--- src/rtl/inst_mem_responder.sv ---
// Instruction-memory responder: byte-serial program load feeding a pipelined, field-split fetch port.
// Optional macro LOAD_CHECKSUM_EN treats the load_last byte as a mod-256 checksum of the stored bytes.
module inst_mem_responder #(
    parameter int DEPTH  = 256,
    parameter int ADDR_W = 8,
    parameter int DATA_W = 8
) (
    input  logic              clk,
    input  logic              reset_n,
    input  logic              load_start,
    input  logic              load_valid,
    input  logic [DATA_W-1:0] load_data,
    input  logic              load_last,
    output logic              load_ready,
    output logic              load_done,
    output logic              load_err,
    output logic              busy,
    input  logic              fetch_req,
    input  logic [ADDR_W-1:0] fetch_addr,
    output logic              fetch_ack,
    output logic [DATA_W-1:0] fetch_data,
    output logic [2:0]        opcode,
    output logic [1:0]        rs_inst,
    output logic [4:0]        low5_bits
);

    typedef enum logic [1:0] {IDLE, LOAD, RUN} state_t;

    state_t            state;
    state_t            state_nxt;
    logic [ADDR_W-1:0] ptr;
    logic [ADDR_W-1:0] wr_addr;
    logic              wr_en;
    logic              wr_end;
    logic              done_nxt;
    logic              err_set;
    logic              accept_p0;
    logic              vld_p1;
    logic [DATA_W-1:0] data_p1;

    logic [DATA_W-1:0] mem [DEPTH];

    // A load_start inside LOAD restarts the pointer, so that cycle's byte lands at address 0.
    assign wr_addr = load_start ? '0 : ptr;
    assign wr_end  = (wr_addr == ADDR_W'(DEPTH - 1));

`ifdef LOAD_CHECKSUM_EN
    logic [DATA_W-1:0] sum;
    logic [DATA_W-1:0] sum_base;
    logic              cks_ok;

    assign sum_base = load_start ? '0 : sum;
    assign cks_ok   = (load_data == sum_base);
    assign wr_en    = (state == LOAD) && load_valid && !load_last;
`else
    assign wr_en    = (state == LOAD) && load_valid;
`endif

    always_comb begin
        state_nxt = state;
        done_nxt  = 1'b0;
        err_set   = 1'b0;
        case (state)
            IDLE: if (load_start) state_nxt = LOAD;
            RUN:  if (load_start) state_nxt = LOAD;
            LOAD: begin
                if (load_valid && load_last) begin
`ifdef LOAD_CHECKSUM_EN
                    if (cks_ok) begin
                        state_nxt = RUN;
                        done_nxt  = 1'b1;
                    end else begin
                        state_nxt = IDLE;
                        err_set   = 1'b1;
                    end
`else
                    state_nxt = RUN;
                    done_nxt  = 1'b1;
`endif
                end else if (load_valid && wr_end) begin
                    state_nxt = RUN;
                    done_nxt  = 1'b1;
                end
            end
            default: state_nxt = IDLE;
        endcase
    end

    always_ff @(posedge clk or negedge reset_n) begin
        if (!reset_n) begin
            state     <= IDLE;
            ptr       <= '0;
            load_done <= 1'b0;
        end else begin
            state     <= state_nxt;
            load_done <= done_nxt;
            if (wr_en)
                ptr <= wr_addr + 1'b1;
            else if (load_start)
                ptr <= '0;
        end
    end

`ifdef LOAD_CHECKSUM_EN
    always_ff @(posedge clk or negedge reset_n) begin
        if (!reset_n) begin
            sum      <= '0;
            load_err <= 1'b0;
        end else begin
            sum <= sum_base + (wr_en ? load_data : '0);
            if (load_start)
                load_err <= 1'b0;
            else if (err_set)
                load_err <= 1'b1;
        end
    end
`else
    assign load_err = 1'b0;
`endif

    always_ff @(posedge clk) begin
        if (wr_en)
            mem[wr_addr] <= load_data;
    end

    // Stage p0 -> p1: request accepted only in RUN and never alongside load_start.
    assign accept_p0 = (state == RUN) && fetch_req && !load_start;

    always_ff @(posedge clk or negedge reset_n) begin
        if (!reset_n) begin
            vld_p1  <= 1'b0;
            data_p1 <= '0;
        end else begin
            vld_p1 <= accept_p0;
            if (accept_p0)
                data_p1 <= mem[fetch_addr];
        end
    end

    assign fetch_ack  = vld_p1;
    assign fetch_data = data_p1;
    assign opcode     = data_p1[7:5];
    assign rs_inst    = data_p1[4:3];
    assign low5_bits  = data_p1[4:0];
    assign load_ready = (state == LOAD);
    assign busy       = (state != RUN);

endmodule

--- config.mk ---
export PLATFORM = asap7
export DESIGN_NAME = inst_mem_responder
export DESIGN_NICKNAME = d
export VERILOG_FILES = /design/src/rtl/inst_mem_responder.sv
export SDC_FILE = /design/constraint.sdc
export NUM_CORES = 2
export LEC_CHECK = 0
export ABC_CLOCK_PERIOD_IN_PS = 270
export BUFFER_PORTS_ARGS = -buffer_cell BUFx4_ASAP7_75t_R
export CAP_MARGIN = 20
export CORE_UTILIZATION = 57
export CORNER = BC
export CTS_CLUSTER_SIZE = 14
export DETAILED_ROUTE_END_ITERATION = 12
export PLACE_DENSITY = 0.78
export SKIP_CTS_REPAIR_TIMING = 1
export SLEW_MARGIN = 20
export SYNTH_ARGS = -nofsm -noshare
export SYNTH_HDL_FRONTEND = slang
export SYNTH_SLANG_ARGS = --single-unit
--- constraint.sdc ---
# times in ps, capacitances in fF
create_clock -name clk -period 270 [get_ports clk]
set_clock_uncertainty 10 [all_clocks]
set_input_delay 40.5 -clock clk [delete_from_list [all_inputs] [get_ports clk]]
set_output_delay 40.5 -clock clk [all_outputs]
set_load 0.5 [all_outputs]
# Word-level counts from Yosys, hierarchy flattened
# Memories as Yosys holds them, arrays and structs flattened. A register that Yosys moved wholly into a read port is not among the register bits.
# Index checks and enable logic that the tools add are counted.
# op_classes
eq_ne	6
addsub	1
shifts	0
mul	0
muxes	11
order_cmp	0
bitwise_logic	0
reduce_logical	10
div_mod_pow	0
# op_table
operator	n
two-way mux 8 bit	2
adder 8 x 1 -> 8 bit (second input constant)	1
equality test 8 bit (second input constant)	1
two-way mux 2 bit	3
logical AND 1 bit	5
two-way mux 1 bit	5
case mux 2 bit (2 select lines)	1
!= test 3 x 1 -> 1 bit (second input constant)	1
equality test 2 x 1 -> 1 bit (second input constant)	1
equality test 2 bit (second input constant)	1
logical NOT 1 bit	2
logical NOT 2 bit	1
!= test 2 x 1 -> 1 bit (second input constant)	1
!= test 2 bit (second input constant)	1
AND reduction 2 bit	1
OR reduction 2 bit	1
# totals
register_bits	12
latchBits	0
n_memories	1
wordCells	33
ram_bits	2048
romBits	0
in_bits	22
# memory_table
name	words	width	read_ports	rd_ports_with_merged_regs	wr	line	text
mem	256	8	1	1	1	41	logic [DATA_W-1:0] mem [DEPTH];

# Depth between registers and ports, before layout
# depth
depth_word	6
mapped_depth	12
depth_no_buf	8

# Least setup slack after synthesis
# OpenSTA, ideal clock, no wires.
# synth_path
path_type	input -> register
startpoint	input port fetch_addr[1]
endpoint	register data_p1[2], in the netlist fetch_data[2] (read register of mem)
stages	12
path_buffers	5
t_arrival_ps	262.1
t_required_ps	254.1
path_slack_ps	-8.0
path_cell_list	BUFx3 INVx2 BUFx6f BUFx2 BUFx2 BUFx2 AOI211x1 OR4x1 AND3x1 AO21x1 AO222x2 OA211x2
# synth_lines
element	line	text
start, declared	19	input logic [ADDR_W-1:0] fetch_addr,
end, declared	39	logic [DATA_W-1:0] data_p1;

==> impl_metrics.py <==
metrics = {
    "critical_path": {
        "rr_worst_depth": 9,
        "r2r_start": "state[0]",
        "critical-path-slowest-cell": "OR3x1",
        "endpoint_kind": "flip-flop",
        "cp_cell_sequence": "BUFx12 -> BUFx6f -> BUFx6f -> BUFx3 -> NAND2x1 -> OA211x2 -> AOI211x1 -> OAI21x1 -> OA211x2 -> OR3x1 -> AO221x1 -> OA211x2",
        "critPathMaxFanout": 34,
        "worstSetupPathType": "input pin to flip-flop",
        "startpoint_type": "input pin",
        "crit_path_max_incr_delay_ps": 29,
        "r2r_end": "mem[17][7]",
        "arrival_ps": 355,
        "cp_common_cell": "OA211x2",
        "required_ps": 343,
        "r2r_slack_ps": 3,
    },
    "timing": {
        "fmax_mhz": 3540,
        "rsz0062_at_grt": "no",
        "fin_crit_ps": 282,
        "hold_viol": 0,
        "slew_headroom_pct": 44.1,
        "worstMarginPinSlew_ps": 179,
        "slew_violations": 0,
        "setup_slack_ps": -12.1,
        "tns_ps": -60.3,
        "finalCritPeriodShare_pct": 104,
        "setup_violations": 7,
    },
    "power_and_ir_drop": {
        "p_comb_share_pct": 8.9,
        "p_int_mw": 21.2,
        "irDropWorstVdd_mv": 11.5,
        "p_per_area_mw_per_mm2": 17900,
        "p_leak_nw": 1040,
        "switching_share_pct": 21.8,
        "power.switching_mw": 5.93,
        "clockPowerShare_pct": 47.5,
        "seqPwrFrac_pct": 43.6,
    },
    "hold_path": {
        "min_path_type": "input pin to flip-flop",
        "hold_start": "load_data[4]",
        "worstHoldEndpoint": "mem[113][4]",
        "worst_hold_path.num_cells": 4,
    },
    "job": {
        "maxCapViolations": 0,
    },
    "clock_network": {
        "htree_levels": 4,
        "path_clk_slew_ps": 11,
        "clock-root-buffer": "BUFx16f",
        "tritoncts": "done",
        "clock_latency_ps": 102,
        "cts_sinks": 2068,
        "cts_buffer_depth": 3,
        "cts_buffers": 165,
    },
    "placement": {
        "dp_worst_setup_slack_ps": -70.3,
        "portBuffers": 43,
        "hpwl_um": 23600,
        "routabilityCongestion": 0.628,
    },
    "final_layout": {
        "fillers": 11276,
        "drive_gt1_share_pct": 24.5,
        "final_common_cell": "AO21x1",
        "final_nets": 10894,
        "layout_common_cells": "AO21x1 (2201), DFFHQNx1 (2048), NOR2x1 (1906)",
        "syn_to_final_growth_pct": 8.31,
        "seqCellArea_sq_um": 605,
        "multi_input_area_sq_um": 689,
        "n_antenna_cell": 0,
    },
    "yosys": {
        "synth.distinct_cells": 37,
        "synthTopCellsByArea": "DFFHQNx1 (43%), AO21x1 (14%), NOR2x1 (12%)",
        "syn_area_sq_mm": 0.00140,
        "synth_seq_area_share_pct": 43.1,
        "ys_seq_elements": 2068,
        "synth_warnings": 1,
        "syn_inst": 10900,
        "synthArstFlopShare_pct": 0.967,
        "ys.flop_type": "DFFHQNx1",
        "yosysTopAreaCell": "DFFHQNx1",
        "synth.avg_cell_area_sq_um": 0.129,
        "synth_top_area_share_pct": 42.6,
    },
    "drt": {
        "drc": 0,
        "wire_per_inst_um": 3.06,
        "drtPass1Iterations": 8,
        "drtAntennaViolNets": 0,
        "dr_total_vias": 97801,
        "dr.first_iter.drc_count": 2636,
        "via_per_inst": 8.62,
        "routed_wl_um": 34700,
    },
    "floorplan": {
        "die_h_um": 51.6,
        "die-width_um": 51.6,
        "pin_count": 45,
        "core_sq_mm": 0.00245,
        "start_util_pct": 57.3,
        "design.die.area_sq_mm": 0.00266,
        "rows": 183,
    },
    "global_route": {
        "gr-usage-all-layers_pct": 15.1,
        "gr-total-overflow": 0,
        "grt_pass1_wl_um": 50600,
        "grt_pass1_vias": 86569,
        "grt_max_degree": 54,
    },
    "outcome": {
        "failed_checks": "setup timing",
        "status": "complete, but fails checks",
    },
}
[per-layer routing]
metal	wire (um)	track usage, %	share of wire (%)
M4	5280	4.16	15
M7	0	0	0
M5	937	2.80	2.7
M3	17000	31.3	49
M6	16	0	0.046
M2	11500	35.3	33
[worst max-delay path, delay by kind of cell]
family / cells / cell delay, ps
compound gates: 6 / 126
buf+inv: 4 / 94
simple gates: 2 / 36
[worst max-delay path by stage]
stage	startpoint	to	slack (ps)	depth (start not counted)
after floorplan	fetch_addr[0]	fetch_data[7]	-0.7	11
after global placement	fetch_addr[0]	fetch_data[7]	-78	11
after detailed placement	fetch_addr[0]	fetch_data[4]	-70	11
after CTS	state[0]	mem[118][3]	-24	8
after global routing	fetch_addr[0]	fetch_data[6]	0.1	12
final	fetch_addr[0]	fetch_data[6]	-12	12
[power by group through the flow]
stage | clock network (mW) | logic [mW] | registers (mW)
finish | 12.9 | 2.42 | 11.8
global route | 13.3 | 2.48 | 11.8
CTS | 12.9 | 2.37 | 11.8
detailed placement | 0 | 2.36 | 12.2
global placement | 0 | 2.35 | 12.2
floorplan | 0 | 1.69 | 12.2
[layout make-up]
cell class | count | area share [%]
Clock buffer | 177 | 4.85
Tie cell | 21 | 0.0605
Inverter | 430 | 1.28
Sequential cell | 2068 | 39.8
Multi-Input combinational cell | 7216 | 45.4
Timing Repair Buffer | 970 | 7.44
Clock inverter | 12 | 0.272
Tap cell | 458 | 0.880
[cell families (layout without fill, tap and decap cells)]
| family | after synthesis | after routing | share of synthesized area (%) |
|---|---|---|---|
| AND/OR/NAND/NOR | 3685 | 3685 | 23.1 |
| AO/OA/AOI/OAI | 3526 | 3526 | 25.9 |
| flip-flops | 2068 | 2068 | 43.1 |
| buffers and inverters | 1614 | 1589 | 7.75 |
| XOR/XNOR | 5 | 5 | 0.0572 |
| other | 2 | 21 | 0.00624 |
[Yosys cell counts, types with 2 or more instances]
| library cell | n |
|---|---|
| AO21x1 | 2202 |
| DFFHQNx1 | 2048 |
| NOR2x1 | 1908 |
| BUFx2 | 1067 |
| NAND2x1 | 753 |
| OA211x2 | 612 |
| INVx1 | 427 |
| OR2x2 | 338 |
| AND3x1 | 277 |
| AND2x2 | 259 |
| AOI211x1 | 189 |
| OAI21x1 | 149 |
| OA21x2 | 148 |
| OR4x1 | 110 |
| BUFx3 | 86 |
| AO221x1 | 59 |
| AO33x2 | 50 |
| OA33x2 | 50 |
| OR3x1 | 37 |
| AO32x1 | 31 |
| OA221x2 | 21 |
| DFFASRHQNx1 | 20 |
| BUFx6f | 17 |
| BUFx4f | 12 |
| AOI21x1 | 6 |
| AO222x2 | 4 |
| AO22x1 | 4 |
| XNOR2x2 | 3 |
| AND4x1 | 2 |
| BUFx12f | 2 |
| INVx4 | 2 |
| XOR2x2 | 2 |
[state kept, by name (all words and copies together), names as in the netlist]
| name | count |
|---|---|
| mem | 2048 |
| ptr | 8 |
| fetch_data | 8 |
| state | 2 |
| load_done | 1 |
| fetch_ack | 1 |
[per-stage QoR]
| stage | instances | instance area [sq um] | util, % | total power [mW] | hold slack (ps) |
|---|---|---|---|---|---|
| 4_1_cts | 11304 | 1510 | 61.9 | 27.1 | -100 |
| 3_5_place_dp | 11115 | 1440 | 58.7 | 14.6 | 29.6 |
| 2_1_floorplan | 10919 | 1400 | - | 13.9 | 13.6 |
| 3_3_place_gp | 11115 | 1440 | 58.7 | 14.6 | 29.6 |
| 6_report | 11352 | 1520 | 62.1 | 27.2 | 6.34 |
| 5_1_grt | 11352 | 1520 | 62.1 | 27.6 | 0.411 |
Note: power is estimated with default switching activity, not from simulation.
